Note: the PDK is modified. The flow below ran on ASAP7 with modified .lib files, in which the cells' delays, pin capacitances and power were randomly rescaled. The results are therefore not those of the original ASAP7. The other PDK files (.lef, .gds, wire RC) are unchanged.

## config.mk

```make
export PLATFORM = asap7
export DESIGN_NAME = uart_rx_bit_timer
export DESIGN_NICKNAME = d
export VERILOG_FILES = /design/src/rtl/uart_rx_pkg.sv /design/src/rtl/uart_rx_frame_cfg.sv /design/src/rtl/uart_rx_bit_timer.sv
export SDC_FILE = /design/constraint.sdc
export NUM_CORES = 1
export LEC_CHECK = 0
export BC_NLDM_LIB_FILES = /design/modified/asap7sc7p5t_AO_RVT_FF_nldm_211120.lib /design/modified/asap7sc7p5t_INVBUF_RVT_FF_nldm_220122.lib /design/modified/asap7sc7p5t_OA_RVT_FF_nldm_211120.lib /design/modified/asap7sc7p5t_SIMPLE_RVT_FF_nldm_211120.lib /design/modified/asap7sc7p5t_SEQ_RVT_FF_nldm_220123.lib
export BUFFER_PORTS_ARGS = -buffer_cell BUFx2_ASAP7_75t_R
export CAP_MARGIN = 20
export CELL_PAD_IN_SITES_DETAIL_PLACEMENT = 1
export CELL_PAD_IN_SITES_GLOBAL_PLACEMENT = 2
export CORE_MARGIN = 1
export CORE_UTILIZATION = 36
export CORNER = BC
export CTS_CLUSTER_DIAMETER = 30
export DETAILED_ROUTE_END_ITERATION = 6
export PLACE_DENSITY_LB_ADDON = 0.1
export SLEW_MARGIN = 20
export SYNTH_ARGS = -nofsm -noshare
export SYNTH_HDL_FRONTEND = slang
export SYNTH_SLANG_ARGS = --single-unit
```

## constraint.sdc

```tcl
# times in ps, capacitances in fF
create_clock -name i_clk -period 320 [get_ports i_clk]
set_clock_uncertainty 5 [all_clocks]
set_input_delay 64 -clock i_clk [delete_from_list [all_inputs] [get_ports i_clk]]
set_output_delay 64 -clock i_clk [all_outputs]
set_load 2 [all_outputs]
```

## src/rtl/uart_rx_pkg.sv

```systemverilog
// Shared constants and frame-length helper for the UART receiver timing path.
package uart_rx_pkg;

    localparam int unsigned MIN_PRESCALE = 4;
    localparam int unsigned MIN_DATA     = 5;
    localparam int unsigned RST_PRESCALE = 8;
    localparam int unsigned RST_DATA     = 8;

    // Start + data + optional parity + one or two stop bits; 5 bits cover any 4-bit data length.
    function automatic logic [4:0] frame_len(input logic [3:0] data_len,
                                             input logic       par_en,
                                             input logic       stop2);
        return 5'd1 + {1'b0, data_len} + {4'd0, par_en} + (stop2 ? 5'd2 : 5'd1);
    endfunction

endpackage

```

## src/rtl/uart_rx_frame_cfg.sv

```systemverilog
// Frame configuration latch: clamps runtime config at frame start and holds it for the frame.
module uart_rx_frame_cfg
    import uart_rx_pkg::*;
#(
    parameter int unsigned PRESCALE_W = 6,
    parameter int unsigned MAX_DATA   = 9,
    parameter int unsigned BIT_CNT_W  = 4
) (
    input  logic                  i_clk,
    input  logic                  i_rst,
    input  logic                  i_capture,
    input  logic [PRESCALE_W-1:0] i_cfg_prescale,
    input  logic [3:0]            i_cfg_data_len,
    input  logic                  i_cfg_par_en,
    input  logic                  i_cfg_stop2,
    output logic [PRESCALE_W-1:0] o_prescale,
    output logic [BIT_CNT_W-1:0]  o_last_bit,
    output logic                  o_cfg_err
);

    logic                  w_pre_low;
    logic                  w_len_bad;
    logic [PRESCALE_W-1:0] w_prescale;
    logic [3:0]            w_data_len;
    logic [4:0]            w_frame_len;

    logic [PRESCALE_W-1:0] r_prescale;
    logic [BIT_CNT_W-1:0]  r_last_bit;
    logic                  r_cfg_err;

    always_comb begin
        w_pre_low   = i_cfg_prescale < PRESCALE_W'(MIN_PRESCALE);
        w_len_bad   = (i_cfg_data_len < 4'(MIN_DATA)) || (i_cfg_data_len > 4'(MAX_DATA));
        w_prescale  = w_pre_low ? PRESCALE_W'(MIN_PRESCALE) : i_cfg_prescale;
        w_data_len  = w_len_bad ? 4'(MAX_DATA) : i_cfg_data_len;
        w_frame_len = frame_len(w_data_len, i_cfg_par_en, i_cfg_stop2);
    end

    // Last bit index is stored rather than the length so the counter compares directly.
    always_ff @(posedge i_clk) begin
        if (i_rst) begin
            r_prescale <= PRESCALE_W'(RST_PRESCALE);
            r_last_bit <= BIT_CNT_W'(frame_len(4'(RST_DATA), 1'b0, 1'b0) - 5'd1);
            r_cfg_err  <= 1'b0;
        end else if (i_capture) begin
            r_prescale <= w_prescale;
            r_last_bit <= BIT_CNT_W'(w_frame_len - 5'd1);
            r_cfg_err  <= w_pre_low | w_len_bad;
        end
    end

    assign o_prescale = r_prescale;
    assign o_last_bit = r_last_bit;
    assign o_cfg_err  = r_cfg_err;

endmodule

```

## src/rtl/uart_rx_bit_timer.sv

```systemverilog
// UART RX edge/bit timing engine: oversampling edge counter, frame bit counter and
// mid-bit sample strobes driven from the frame configuration latched at frame start.
module uart_rx_bit_timer
    import uart_rx_pkg::*;
#(
    parameter int unsigned PRESCALE_W = 6,
    parameter int unsigned MAX_DATA   = 9,
    parameter int unsigned BIT_CNT_W  = 4
) (
    input  logic                  i_clk,
    input  logic                  i_rst,
    input  logic                  i_cnt_en,
    input  logic [PRESCALE_W-1:0] i_cfg_prescale,
    input  logic [3:0]            i_cfg_data_len,
    input  logic                  i_cfg_par_en,
    input  logic                  i_cfg_stop2,
    output logic [PRESCALE_W-1:0] o_edge_count,
    output logic [BIT_CNT_W-1:0]  o_bit_count,
    output logic                  o_done_edge,
    output logic [2:0]            o_sample_strb,
    output logic                  o_frame_done,
    output logic                  o_cfg_err
);

    logic [PRESCALE_W-1:0] r_edge_count;
    logic [BIT_CNT_W-1:0]  r_bit_count;

    logic                  w_capture;
    logic [PRESCALE_W-1:0] w_prescale;
    logic [PRESCALE_W-1:0] w_mid;
    logic [BIT_CNT_W-1:0]  w_last_bit;
    logic                  w_done_edge;
    logic                  w_frame_done;

    // Capture also fires on the first edge of a back-to-back frame after the wrap.
    assign w_capture = i_cnt_en && (r_edge_count == '0) && (r_bit_count == '0);

    uart_rx_frame_cfg #(
        .PRESCALE_W (PRESCALE_W),
        .MAX_DATA   (MAX_DATA),
        .BIT_CNT_W  (BIT_CNT_W)
    ) u_frame_cfg (
        .i_clk          (i_clk),
        .i_rst          (i_rst),
        .i_capture      (w_capture),
        .i_cfg_prescale (i_cfg_prescale),
        .i_cfg_data_len (i_cfg_data_len),
        .i_cfg_par_en   (i_cfg_par_en),
        .i_cfg_stop2    (i_cfg_stop2),
        .o_prescale     (w_prescale),
        .o_last_bit     (w_last_bit),
        .o_cfg_err      (o_cfg_err)
    );

    always_comb begin
        w_mid        = w_prescale >> 1;
        w_done_edge  = i_cnt_en && (r_edge_count == w_prescale - 1'b1);
        w_frame_done = w_done_edge && (r_bit_count == w_last_bit);
        o_sample_strb = '0;
        if (i_cnt_en) begin
            o_sample_strb[0] = r_edge_count == w_mid - 1'b1;
            o_sample_strb[1] = r_edge_count == w_mid;
            o_sample_strb[2] = r_edge_count == w_mid + 1'b1;
        end
    end

    always_ff @(posedge i_clk) begin
        if (i_rst || !i_cnt_en) begin
            r_edge_count <= '0;
            r_bit_count  <= '0;
        end else if (w_done_edge) begin
            r_edge_count <= '0;
            r_bit_count  <= w_frame_done ? '0 : r_bit_count + 1'b1;
        end else begin
            r_edge_count <= r_edge_count + 1'b1;
        end
    end

    assign o_edge_count = r_edge_count;
    assign o_bit_count  = r_bit_count;
    assign o_done_edge  = w_done_edge;
    assign o_frame_done = w_frame_done;

endmodule

```

## asap7_excerpts/config.mk

```make
# Some lines of asap7/config.mk
# The design's config.mk overrides what is set with ?=.
export DONT_USE_CELLS          = *x1p*_ASAP7* *xp*_ASAP7*
export DONT_USE_CELLS          += SDF* ICG*
export IO_PLACER_H             ?= M4
export IO_PLACER_V             ?= M5
export MIN_ROUTING_LAYER       ?= M2
export MIN_CLK_ROUTING_LAYER   ?= M4
export MAX_ROUTING_LAYER       ?= M7
```

## asap7_excerpts/tech.lef

```lef
# Some lines of asap7/lef/asap7_tech_1x_201209.lef
LAYER M2
  TYPE ROUTING ;
  DIRECTION HORIZONTAL ;
  WIDTH 0.018 ;
  PITCH 0.045 0.036 ;
END M2
LAYER M3
  TYPE ROUTING ;
  DIRECTION VERTICAL ;
  PITCH 0.036 ;
  WIDTH 0.018 ;
END M3
LAYER M4
  TYPE ROUTING ;
  DIRECTION HORIZONTAL ;
  PITCH 0.048 ;
  WIDTH 0.024 ;
END M4
LAYER M5
  TYPE ROUTING ;
  DIRECTION VERTICAL ;
  PITCH 0.048 ;
  WIDTH 0.024 ;
END M5
LAYER M6
  TYPE ROUTING ;
  DIRECTION HORIZONTAL ;
  PITCH 0.064 ;
  WIDTH 0.032 ;
END M6
LAYER M7
  TYPE ROUTING ;
  DIRECTION VERTICAL ;
  PITCH 0.064 ;
  WIDTH 0.032 ;
  TYPE ROUTING ;
  DIRECTION VERTICAL ;
END M7
# Some lines of asap7/lef/asap7sc7p5t_28_R_1x_220121a.lef
SITE asap7sc7p5t
  CLASS CORE ;
  SIZE 0.054 BY 0.270 ;
END asap7sc7p5t
```

## asap7_excerpts/setRC.tcl

```tcl
# Some lines of asap7/setRC.tcl
# Resistance in kohm and capacitance in fF, per um of wire. Final timing uses extracted values instead.
set_layer_rc -layer M2 -resistance 4.62311E-02 -capacitance 1.84542E-01
set_layer_rc -layer M3 -resistance 3.63251E-02 -capacitance 1.53955E-01
set_layer_rc -layer M4 -resistance 2.03083E-02 -capacitance 1.89434E-01
set_layer_rc -layer M5 -resistance 1.93005E-02 -capacitance 1.71593E-01
set_layer_rc -layer M6 -resistance 1.18619E-02 -capacitance 1.76146E-01
set_layer_rc -layer M7 -resistance 1.25311E-02 -capacitance 1.47030E-01
set_wire_rc -signal -resistance 3.23151E-02 -capacitance 1.73323E-01
set_wire_rc -clock -resistance 5.13971E-02 -capacitance 1.44549E-01
```

## asap7_excerpts/modified/cells.lib

```liberty
/* Modified .lib (not the original ASAP7 values) */
/* An excerpt, not the whole library; the values are the modified ones that the flow read. Cells:
   for some kinds of gate, the type with the most instances after synthesis. It also covers part of
   the worst setup path after layout. Delay tables are given for some arcs of that path, cut to the
   rows and columns near its slews and loads. Where several tables fit an arc's edges, the slowest
   sets its delay; tables that set no delay on this path are left out. Further tables are examples,
   with their first few index points only. Units and nominal conditions, the same in each file, are
   given once. Everything else is left out. */
/* /design/modified/asap7sc7p5t_AO_RVT_FF_nldm_211120.lib (modified) */
library (asap7sc7p5t_AO_RVT_FF_nldm_211120) {
  delay_model : table_lookup;
  capacitive_load_unit (1,ff);
  leakage_power_unit : "1pW";
  time_unit : "1ps";
  voltage_unit : "1V";
  nom_voltage : 0.77;
  lu_table_template (delay_template_7x7_x1) {
    variable_1 : input_net_transition;
    variable_2 : total_output_net_capacitance;
  }
  cell (AO21x1_ASAP7_75t_R) {
    area : 0.08748;
    leakage_power () {
      value : 81.1949;
    }
    pin (Y) {
      direction : output;
      function : "(A1 * A2) + (B)";
      max_capacitance : 46.08;
      timing () {
        related_pin : "A1";
        timing_sense : positive_unate;
        timing_type : combinational;
        cell_rise (delay_template_7x7_x1) {
          index_1 ("5, 10, 20");
          index_2 ("0.72, 1.44");
          values ( \
            "18.4582, 21.8634", \
            "19.7725, 23.1833", \
            "21.9486, 25.4217" \
          );
        }
      }
    }
    pin (A1) {
      direction : input;
      capacitance : 0.545607;
      rise_capacitance : 0.545607;
      fall_capacitance : 0.538205;
    }
    pin (A2) {
      direction : input;
      capacitance : 0.558072;
      rise_capacitance : 0.558072;
      fall_capacitance : 0.557921;
    }
    pin (B) {
      direction : input;
      capacitance : 0.558327;
      rise_capacitance : 0.5516;
      fall_capacitance : 0.558327;
    }
  }
}
/* /design/modified/asap7sc7p5t_INVBUF_RVT_FF_nldm_220122.lib (modified) */
library (asap7sc7p5t_INVBUF_RVT_FF_nldm_211120) {
  lu_table_template (delay_template_7x7_x1) {
    variable_1 : input_net_transition;
    variable_2 : total_output_net_capacitance;
  }
  cell (BUFx2_ASAP7_75t_R) {
    area : 0.0729;
    leakage_power () {
      value : 122.64;
    }
    pin (Y) {
      direction : output;
      function : "A";
      max_capacitance : 92.16;
    }
    pin (A) {
      direction : input;
      capacitance : 0.473174;
      rise_capacitance : 0.473174;
      fall_capacitance : 0.472899;
    }
  }
  cell (BUFx6f_ASAP7_75t_R) {
    area : 0.1458;
    pin (Y) {
      direction : output;
      function : "A";
      max_capacitance : 184.32;
      timing () {
        related_pin : "A";
        timing_sense : positive_unate;
        timing_type : combinational;
        cell_fall (delay_template_7x7_x1) {
          index_1 ("5, 10");
          index_2 ("2.88, 5.76");
          values ( \
            "14.9275, 17.015", \
            "17.1073, 19.1796" \
          );
        }
      }
    }
    pin (A) {
      direction : input;
      capacitance : 1.09319;
      rise_capacitance : 1.09319;
      fall_capacitance : 1.09029;
    }
  }
  cell (INVx1_ASAP7_75t_R) {
    area : 0.04374;
    leakage_power () {
      value : 26.093;
    }
    pin (Y) {
      direction : output;
      function : "!A";
      max_capacitance : 46.08;
      timing () {
        related_pin : "A";
        timing_sense : negative_unate;
        timing_type : combinational;
        cell_rise (delay_template_7x7_x1) {
          index_1 ("5, 10, 20");
          index_2 ("0.72, 1.44, 2.88");
          values ( \
            "6.28063, 8.66876, 13.3451", \
            "8.06795, 10.7023, 15.3576", \
            "10.5973, 14.0966, 19.6106" \
          );
        }
      }
    }
    pin (A) {
      direction : input;
      capacitance : 0.581159;
      rise_capacitance : 0.581126;
      fall_capacitance : 0.581159;
    }
  }
}
/* /design/modified/asap7sc7p5t_OA_RVT_FF_nldm_211120.lib (modified) */
library (asap7sc7p5t_OA_RVT_FF_nldm_211120) {
  lu_table_template (delay_template_7x7_x1) {
    variable_1 : input_net_transition;
    variable_2 : total_output_net_capacitance;
  }
  cell (OA211x2_ASAP7_75t_R) {
    area : 0.11664;
    leakage_power () {
      value : 121.956;
    }
    pin (Y) {
      direction : output;
      function : "(A1 * B * C) + (A2 * B * C)";
      max_capacitance : 92.16;
      timing () {
        related_pin : "B";
        timing_sense : positive_unate;
        timing_type : combinational;
        when : "(A1 * A2 * C)";
        cell_fall (delay_template_7x7_x1) {
          index_1 ("5, 10");
          index_2 ("2.88, 5.76");
          values ( \
            "29.5878, 34.3438", \
            "31.2313, 35.9982" \
          );
        }
      }
    }
    pin (A1) {
      direction : input;
      capacitance : 0.422109;
      rise_capacitance : 0.418578;
      fall_capacitance : 0.422109;
    }
    pin (A2) {
      direction : input;
      capacitance : 0.444927;
      rise_capacitance : 0.444652;
      fall_capacitance : 0.444927;
    }
    pin (B) {
      direction : input;
      capacitance : 0.340873;
      rise_capacitance : 0.340873;
      fall_capacitance : 0.335627;
    }
    pin (C) {
      direction : input;
      capacitance : 0.348864;
      rise_capacitance : 0.348864;
      fall_capacitance : 0.342531;
    }
  }
}
/* /design/modified/asap7sc7p5t_SIMPLE_RVT_FF_nldm_211120.lib (modified) */
library (asap7sc7p5t_SIMPLE_RVT_FF_nldm_250407) {
  lu_table_template (delay_template_7x7) {
    variable_1 : input_net_transition;
    variable_2 : total_output_net_capacitance;
  }
  power_lut_template (power_template_7x7) {
    variable_1 : input_transition_time;
    variable_2 : total_output_net_capacitance;
  }
  cell (AND2x4_ASAP7_75t_R) {
    area : 0.1458;
    pin (Y) {
      direction : output;
      function : "(A * B)";
      max_capacitance : 184.32;
      timing () {
        related_pin : "B";
        timing_sense : positive_unate;
        timing_type : combinational;
        cell_rise (delay_template_7x7) {
          index_1 ("5, 10, 20");
          index_2 ("2.88, 5.76");
          values ( \
            "16.2971, 19.1924", \
            "17.9873, 20.8781", \
            "20.978, 23.8859" \
          );
        }
      }
    }
    pin (A) {
      direction : input;
      capacitance : 0.992895;
      rise_capacitance : 0.992895;
      fall_capacitance : 0.972998;
    }
    pin (B) {
      direction : input;
      capacitance : 0.956824;
      rise_capacitance : 0.955126;
      fall_capacitance : 0.956824;
    }
  }
  cell (AND3x1_ASAP7_75t_R) {
    area : 0.08748;
    cell_leakage_power : 91.5649;
    leakage_power () {
      value : 91.5649;
    }
    pin (Y) {
      direction : output;
      function : "(A * B * C)";
      max_capacitance : 46.08;
      internal_power () {
        related_pin : "C";
        rise_power (power_template_7x7) {
          index_1 ("5, 10");
          index_2 ("0.72, 1.44");
          values ( \
            "0.282457, 0.290128", \
            "0.274129, 0.281717" \
          );
        }
      }
    }
    pin (A) {
      direction : input;
      capacitance : 0.574923;
      rise_capacitance : 0.574131;
      fall_capacitance : 0.574923;
    }
    pin (B) {
      direction : input;
      capacitance : 0.538953;
      rise_capacitance : 0.538953;
      fall_capacitance : 0.529123;
    }
    pin (C) {
      direction : input;
      capacitance : 0.567967;
      rise_capacitance : 0.567967;
      fall_capacitance : 0.557461;
    }
  }
  cell (FAx1_ASAP7_75t_R) {
    area : 0.20412;
    cell_leakage_power : 206.511;
    leakage_power () {
      value : 206.511;
    }
    pin (CON) {
      direction : output;
      function : "(!A * !B) + (!A * !CI) + (!B * !CI)";
      max_capacitance : 46.08;
      timing () {
        related_pin : "A";
        timing_sense : negative_unate;
        timing_type : combinational;
        cell_rise (delay_template_7x7) {
          index_1 ("5, 10");
          index_2 ("0.72, 1.44, 2.88");
          values ( \
            "16.0126, 20.3216, 28.8451", \
            "17.5565, 21.88, 30.4288" \
          );
        }
      }
    }
    pin (SN) {
      direction : output;
      function : "(A * B * !CI) + (A * !B * CI) + (!A * B * CI) + (!A * !B * !CI)";
      max_capacitance : 46.08;
    }
    pin (A) {
      direction : input;
      capacitance : 1.81852;
      rise_capacitance : 1.81852;
      fall_capacitance : 1.81685;
    }
    pin (B) {
      direction : input;
      capacitance : 1.99536;
      rise_capacitance : 1.99245;
      fall_capacitance : 1.99536;
    }
    pin (CI) {
      direction : input;
      capacitance : 1.46965;
      rise_capacitance : 1.46765;
      fall_capacitance : 1.46965;
    }
  }
  cell (NAND2x1_ASAP7_75t_R) {
    area : 0.08748;
    cell_leakage_power : 62.7996;
    leakage_power () {
      value : 62.7996;
    }
    pin (Y) {
      direction : output;
      function : "(!A) + (!B)";
      max_capacitance : 46.08;
      timing () {
        related_pin : "A";
        timing_sense : negative_unate;
        timing_type : combinational;
        cell_rise (delay_template_7x7) {
          index_1 ("5, 10");
          index_2 ("0.72, 1.44");
          values ( \
            "7.21209, 9.0742", \
            "8.7364, 10.6096" \
          );
        }
      }
    }
    pin (A) {
      direction : input;
      capacitance : 1.26241;
      rise_capacitance : 1.26241;
      fall_capacitance : 1.22301;
    }
    pin (B) {
      direction : input;
      capacitance : 1.26424;
      rise_capacitance : 1.26236;
      fall_capacitance : 1.26424;
    }
  }
  cell (NOR2x1_ASAP7_75t_R) {
    area : 0.08748;
    cell_leakage_power : 53.6713;
    leakage_power () {
      value : 53.6713;
    }
    pin (Y) {
      direction : output;
      function : "(!A * !B)";
      max_capacitance : 46.08;
      timing () {
        related_pin : "A";
        timing_sense : negative_unate;
        timing_type : combinational;
        cell_rise (delay_template_7x7) {
          index_1 ("5, 10, 20");
          index_2 ("0.72, 1.44");
          values ( \
            "10.228, 13.0756", \
            "12.0652, 15.0037", \
            "14.432, 17.9356" \
          );
        }
      }
    }
    pin (A) {
      direction : input;
      capacitance : 0.871552;
      rise_capacitance : 0.8422;
      fall_capacitance : 0.871552;
    }
    pin (B) {
      direction : input;
      capacitance : 0.883352;
      rise_capacitance : 0.883352;
      fall_capacitance : 0.881784;
    }
  }
  cell (OR2x2_ASAP7_75t_R) {
    area : 0.08748;
    cell_leakage_power : 108.935;
    leakage_power () {
      value : 108.935;
    }
    pin (Y) {
      direction : output;
      function : "(A) + (B)";
      max_capacitance : 92.16;
      timing () {
        related_pin : "A";
        timing_sense : positive_unate;
        timing_type : combinational;
        cell_rise (delay_template_7x7) {
          index_1 ("5, 10");
          index_2 ("1.44, 2.88, 5.76");
          values ( \
            "15.5692, 18.1365, 22.6623", \
            "17.2704, 19.831, 24.3652" \
          );
        }
      }
    }
    pin (A) {
      direction : input;
      capacitance : 0.476519;
      rise_capacitance : 0.466054;
      fall_capacitance : 0.476519;
    }
    pin (B) {
      direction : input;
      capacitance : 0.474795;
      rise_capacitance : 0.474795;
      fall_capacitance : 0.474321;
    }
  }
  cell (XNOR2x2_ASAP7_75t_R) {
    area : 0.16038;
    cell_leakage_power : 194.5;
    leakage_power () {
      value : 194.5;
    }
    pin (Y) {
      direction : output;
      function : "(A * B) + (!A * !B)";
      max_capacitance : 92.16;
      timing () {
        related_pin : "A";
        timing_sense : negative_unate;
        timing_type : combinational;
        when : "!B";
        cell_fall (delay_template_7x7) {
          index_1 ("5, 10");
          index_2 ("1.44, 2.88, 5.76");
          values ( \
            "27.5633, 30.4767, 35.2796", \
            "29.2054, 32.1171, 36.9155" \
          );
        }
      }
      internal_power () {
        related_pin : "B";
        rise_power (power_template_7x7) {
          index_1 ("5, 10");
          index_2 ("1.44, 2.88, 5.76");
          values ( \
            "0.909695, 0.924051, 0.936234", \
            "0.901004, 0.914501, 0.92743" \
          );
        }
      }
    }
    pin (A) {
      direction : input;
      capacitance : 0.995661;
      rise_capacitance : 0.989764;
      fall_capacitance : 0.995661;
    }
    pin (B) {
      direction : input;
      capacitance : 0.933193;
      rise_capacitance : 0.933193;
      fall_capacitance : 0.84476;
    }
  }
}
/* /design/modified/asap7sc7p5t_SEQ_RVT_FF_nldm_220123.lib (modified) */
library (asap7sc7p5t_SEQ_RVT_FF_nldm_220123) {
  lu_table_template (delay_template_7x7) {
    variable_1 : input_net_transition;
    variable_2 : total_output_net_capacitance;
  }
  power_lut_template (passive_power_template_7x1) {
    variable_1 : input_transition_time;
  }
  cell (DFFHQNx1_ASAP7_75t_R) {
    area : 0.2916;
    leakage_power () {
      value : 212.484;
    }
    pin (QN) {
      direction : output;
      function : "IQN";
      max_capacitance : 46.08;
    }
    pin (CLK) {
      direction : input;
      capacitance : 0.454149;
      rise_capacitance : 0.450181;
      fall_capacitance : 0.454149;
      internal_power () {
        when : "(!D * !QN)";
        fall_power (passive_power_template_7x1) {
          index_1 ("5, 10, 20");
          values ( \
            "0.649645, 0.644401, 0.639734" \
          );
        }
      }
    }
    pin (D) {
      direction : input;
      capacitance : 0.540574;
      rise_capacitance : 0.540574;
      fall_capacitance : 0.538753;
    }
    ff (IQN,IQNN) {
      clocked_on : "CLK";
      next_state : "!D";
    }
  }
  cell (DFFHQNx2_ASAP7_75t_R) {
    area : 0.30618;
    pin (QN) {
      direction : output;
      function : "IQN";
      max_capacitance : 92.16;
      timing () {
        related_pin : "CLK";
        timing_sense : non_unate;
        timing_type : rising_edge;
        cell_rise (delay_template_7x7) {
          index_1 ("10, 20, 40");
          index_2 ("2.88, 5.76");
          values ( \
            "48.8225, 55.5418", \
            "51.6427, 58.3349", \
            "55.7439, 62.4354" \
          );
        }
      }
    }
    pin (CLK) {
      direction : input;
      capacitance : 0.454104;
      rise_capacitance : 0.450151;
      fall_capacitance : 0.454104;
    }
    pin (D) {
      direction : input;
      capacitance : 0.540751;
      rise_capacitance : 0.540751;
      fall_capacitance : 0.538906;
    }
    ff (IQN,IQNN) {
      clocked_on : "CLK";
      next_state : "!D";
    }
  }
}
```

# results with the modified .lib
Use of the excerpt's cells after synthesis:

Instances and area
* INVx1: count 27, area 1.181 um^2
* DFFHQNx1: count 21, area 6.124 um^2
* AND3x1: count 17, area 1.487 um^2
* NAND2x1: count 17, area 1.487 um^2
* AO21x1: count 16, area 1.400 um^2
* XNOR2x2: count 12, area 1.925 um^2
* BUFx2: count 12, area 0.875 um^2
* OA211x2: count 10, area 1.166 um^2
* NOR2x1: count 9, area 0.787 um^2
* OR2x2: count 5, area 0.437 um^2
* FAx1: count 2, area 0.408 um^2
* BUFx6f: count 1, area 0.146 um^2
* other types (17): count 55, area 6.474 um^2
* all cells: count 204, area 23.897 um^2

Cell delays on the worst setup path of the routed design:

With extracted wires. A load is pins plus wire; the timer also models wire resistance, so a delay can differ from the table's value at that load.

* path kind: reg2out
* launch clock arrival: 45.1 ps

Arcs
* DFFHQNx2: timing arc CLK->QN, edge in and out rise->rise, wire delay to the input 0.0 ps, input transition 35.4 ps, fanout 6, load capacitance 5.33 fF, arc delay 60.3 ps
* BUFx3: timing arc A->Y, edge in and out rise->rise, wire delay to the input 0.4 ps, input transition 31.0 ps, fanout 2, load capacitance 1.76 fF, arc delay 23.2 ps
* AND2x4: timing arc B->Y, edge in and out rise->rise, wire delay to the input 0.2 ps, input transition 9.8 ps, fanout 1, load capacitance 1.11 fF, arc delay 16.1 ps
* XNOR2x2: timing arc A->Y, edge in and out rise->fall, wire delay to the input 0.1 ps, input transition 7.0 ps, fanout 1, load capacitance 0.49 fF, arc delay 26.3 ps
* OA211x2: timing arc C->Y, edge in and out fall->fall, wire delay to the input 0.0 ps, input transition 7.0 ps, fanout 1, load capacitance 0.41 fF, arc delay 26.7 ps
* OA211x2: timing arc B->Y, edge in and out fall->fall, wire delay to the input 0.0 ps, input transition 9.0 ps, fanout 3, load capacitance 3.26 fF, arc delay 31.3 ps
* AND2x4: timing arc A->Y, edge in and out fall->fall, wire delay to the input 0.6 ps, input transition 16.9 ps, fanout 1, load capacitance 1.15 fF, arc delay 19.6 ps
* BUFx6f: timing arc A->Y, edge in and out fall->fall, wire delay to the input 0.1 ps, input transition 6.1 ps, fanout 1, load capacitance 2.19 fF, arc delay 14.8 ps

* data arrival time: 265.1 ps
* data required time: 251.0 ps
* slack: -14.1 ps

# results with the modified .lib
==> results.cfg <==
[status]
outcome = complete, but fails checks
failed_checks = negative setup slack

[sta]
hold_ws_ps = 28.0
fin_crit_ps = 334
layout_worst_path_cycle_share_pct = 104
maxClockFrequency_ghz = 2.99
postLayoutSetupSlackWorst_ps = -14.1
timing_max_transition_violations_final = 0
setup_violations = 3
hold_viol = 0
max_slew.worst_pin.slew_ps = 76.3
worst_slew_margin_rel_pct = 76.2
rsz0062_at_grt = true
tns_ps = -41.0

[pwr]
leak_nw = 23.9
report.power.total_uw = 207
comb_power_share_pct = 30.4
sequentialPowerShare_pct = 48.0
netSwitchingFraction_pct = 32.6
power.switching_uw = 67.5
power_report.internal_total_uw = 140
peakVddDrop_uv = 1870
powerDensity_mw_per_mm2 = 7470
power.clock.fraction_pct = 21.6

[critical_path]
critPathMaxFanout = 6
ff2ff_setup_slack_ps = 34
endpoint_kind = output pin
endpoint_required_time_on_the_critical_path_ps = 251
worstPathCellList = BUFx3 > AND2x4 > XNOR2x2 > OA211x2 > OA211x2 > AND2x4 > BUFx6f
path_buf_inv = 2
highest_cell_delay_on_the_worst_timing_path_ps = 60
worst_setup_path_start_kind = flip-flop
critical_path.slowest_cell = DFFHQNx2
cp_top_family = flip-flops
worstSetupPathType = reg -> out
crit_arrival_ps = 265

[route]
detailroute.via_count = 1718
dr_wl_m3_um = 241
m4WireLength_um = 33
detailed_router_s_first_iteration_violation_count = 54
top_layer_in_use = M5
routed_via_density = 5.94
m2Wirelength_um = 202
dr.pass1.iters = 4
wire_length_per_cell_um = 1.73
post-route-drc-count = 0
final_antenna_net_count = 0
route.final.wire_length_um = 499

[synthesis]
ys_ff_latch = 21
synth_largest_area_cell = DFFHQNx1
synth.distinct_cells = 29
netlist_instances = 204
avgSynthCellArea_um2 = 0.117
synth-seq-area-share_pct = 25.6
top_flip_flop_cell_by_instance_count_after_synthesis = DFFHQNx1
synth_common_cells = 27 x INVx1, 21 x DFFHQNx1, 17 x AND3x1, 17 x NAND2x1, 16 x AO21x1
synth.area.top_cells = DFFHQNx1 26%, XNOR2x2 8.1%, AND3x1 6.2%
synth.cell_area_um2 = 23.9
synth.yosys.warnings = 1
ffs_w_async_s_r_synth_pct = 0
mappedNetlistNets = 221
synth_top_area_share_pct = 25.6
post-synth-top-count-cell = INVx1

[clock_network]
cts_sinks = 21
clkLatencyLatePin_ps = 45
cts_inserted_buffers = 3
cts-root-buf = BUFx2
postCtsHoldBufs = 0
cts.path.max_buffers = 2
clk_transition_reported_paths_ps = 35
cts_tree = done
htree_num_levels = 1

[placed_design]
port-buffer-count = 30
place.detailed.hpwl_um = 408
gp_congestion = 0.520
dp_slack_ps = 25.5

[cells_and_area]
multiInputGateArea_um2 = 15.0
syn2layout_area_growth_pct = 16.0
final-seq-area_um2 = 6.18
post_route_cells_drive_above_1_share_pct = 43.3
final_net_count = 249
finish.utilization_pct = 43.7
num_antenna_cells = 0
fillers = 445

[hold_path]
worst_hold_path_type = in -> reg

[grt]
first_global_vias = 1827
grt_first_pass_wirelength_um = 844
gr-usage-all-layers_pct = 6.43
globalRoute.totalOverflow = 0
grt_max_degree = 14

[die]
core_area_um2 = 63.4
die_y_um = 10.1
die_area_um2 = 103
die-width_um = 10.1
initial_core_utilization_pct = 37.7
boundaryPins = 31
floorplan.rows = 29

[flow_run]
drv.max_cap_violation_count = 0
## through the flow
step | instance area [um2] | cells
6_report | 27.7 | 289
5_1_grt | 27.7 | 289
4_1_cts | 27.5 | 288
3_5_place_dp | 26.6 | 279
3_3_place_gp | 26.6 | 279
2_1_floorplan | 23.9 | 204
## sequential cells by signal, indices dropped and copies added, names as in the netlist
name	cells
o_edge_count	6
u_frame_cfg.o_prescale	6
o_bit_count	4
u_frame_cfg.o_last_bit	4
u_frame_cfg.o_cfg_err	1
## power by group through the flow
stage	clock, mW	sequential (mW)	combinational, mW
finish	0.0448	0.0994	0.0630
global route	0.0486	0.0999	0.0667
detailed placement	0	0.103	0.0597
global placement	0	0.103	0.0590
CTS	0.0452	0.0995	0.0622
floorplan	0	0.0999	0.0543
## metal layers
layer,track usage (%),vias up
M7,0,-
M6,0,0
M5,2.16,0
M4,2.23,20
M3,12.9,65
M2,13.9,916
M1,-,717
## area by class of cell
| type | instances | area share [%] |
|---|---|---|
| Sequential cell | 21 | 22.3 |
| Inverter | 27 | 4.26 |
| Tap cell | 58 | 6.10 |
| Multi-Input combinational cell | 138 | 54.3 |
| Clock buffer | 3 | 0.789 |
| Timing Repair Buffer | 41 | 11.9 |
| Clock inverter | 1 | 0.316 |
## worst paths after layout
kind / startpoint / endpoint / depth (start not counted)
worst max-delay path: u_frame_cfg.o_prescale[1] / o_frame_done / 7
worst min-delay path: i_rst / u_frame_cfg.o_prescale[2] / 2
worst max register to register: u_frame_cfg.o_prescale[1] / o_edge_count[4] / 8
worst min register to register: u_frame_cfg.o_cfg_err / u_frame_cfg.o_cfg_err / 1
## cell usage in the layout (no fill, tap or decap)
| cell | count |
|---|---|
| NOR2x1 | 9 |
| BUFx2 | 30 |
| NOR3x1 | 1 |
| XOR2x1 | 1 |
| AO32x1 | 1 |
| DFFHQNx1 | 17 |
| AOI211x1 | 2 |
| BUFx6f | 2 |
| OA211x2 | 10 |
| AND4x1 | 7 |
| AND2x2 | 6 |
| OA21x2 | 6 |
| OR2x2 | 5 |
| OAI21x1 | 1 |
| BUFx3 | 12 |
| AO21x1 | 16 |
| INVx1 | 27 |
| AND5x1 | 2 |
| AND2x4 | 2 |
| NAND2x1 | 17 |
| AND3x2 | 1 |
| AND3x1 | 17 |
| AOI21x1 | 4 |
| INVx4 | 1 |
| OR4x1 | 2 |
| FAx1 | 2 |
| OR3x1 | 5 |
| XNOR2x2 | 12 |
| DFFHQNx2 | 4 |
| XOR2x2 | 9 |
## logic make-up after synthesis
group / share of synthesized area [%]
compound gates: 17.7
fa+ha+maj: 1.71
flops: 25.6
buf+inv: 11.9
simple gates: 28.2
xor+xnor: 14.8
## what timing repair did
action,in CTS,in global routing
setup endpoints to repair,4,4
setup buffers,5,1
gates cloned,0,0
pin swaps,4,0
resized for setup,8,3
(Power assumes the default switching activity.)
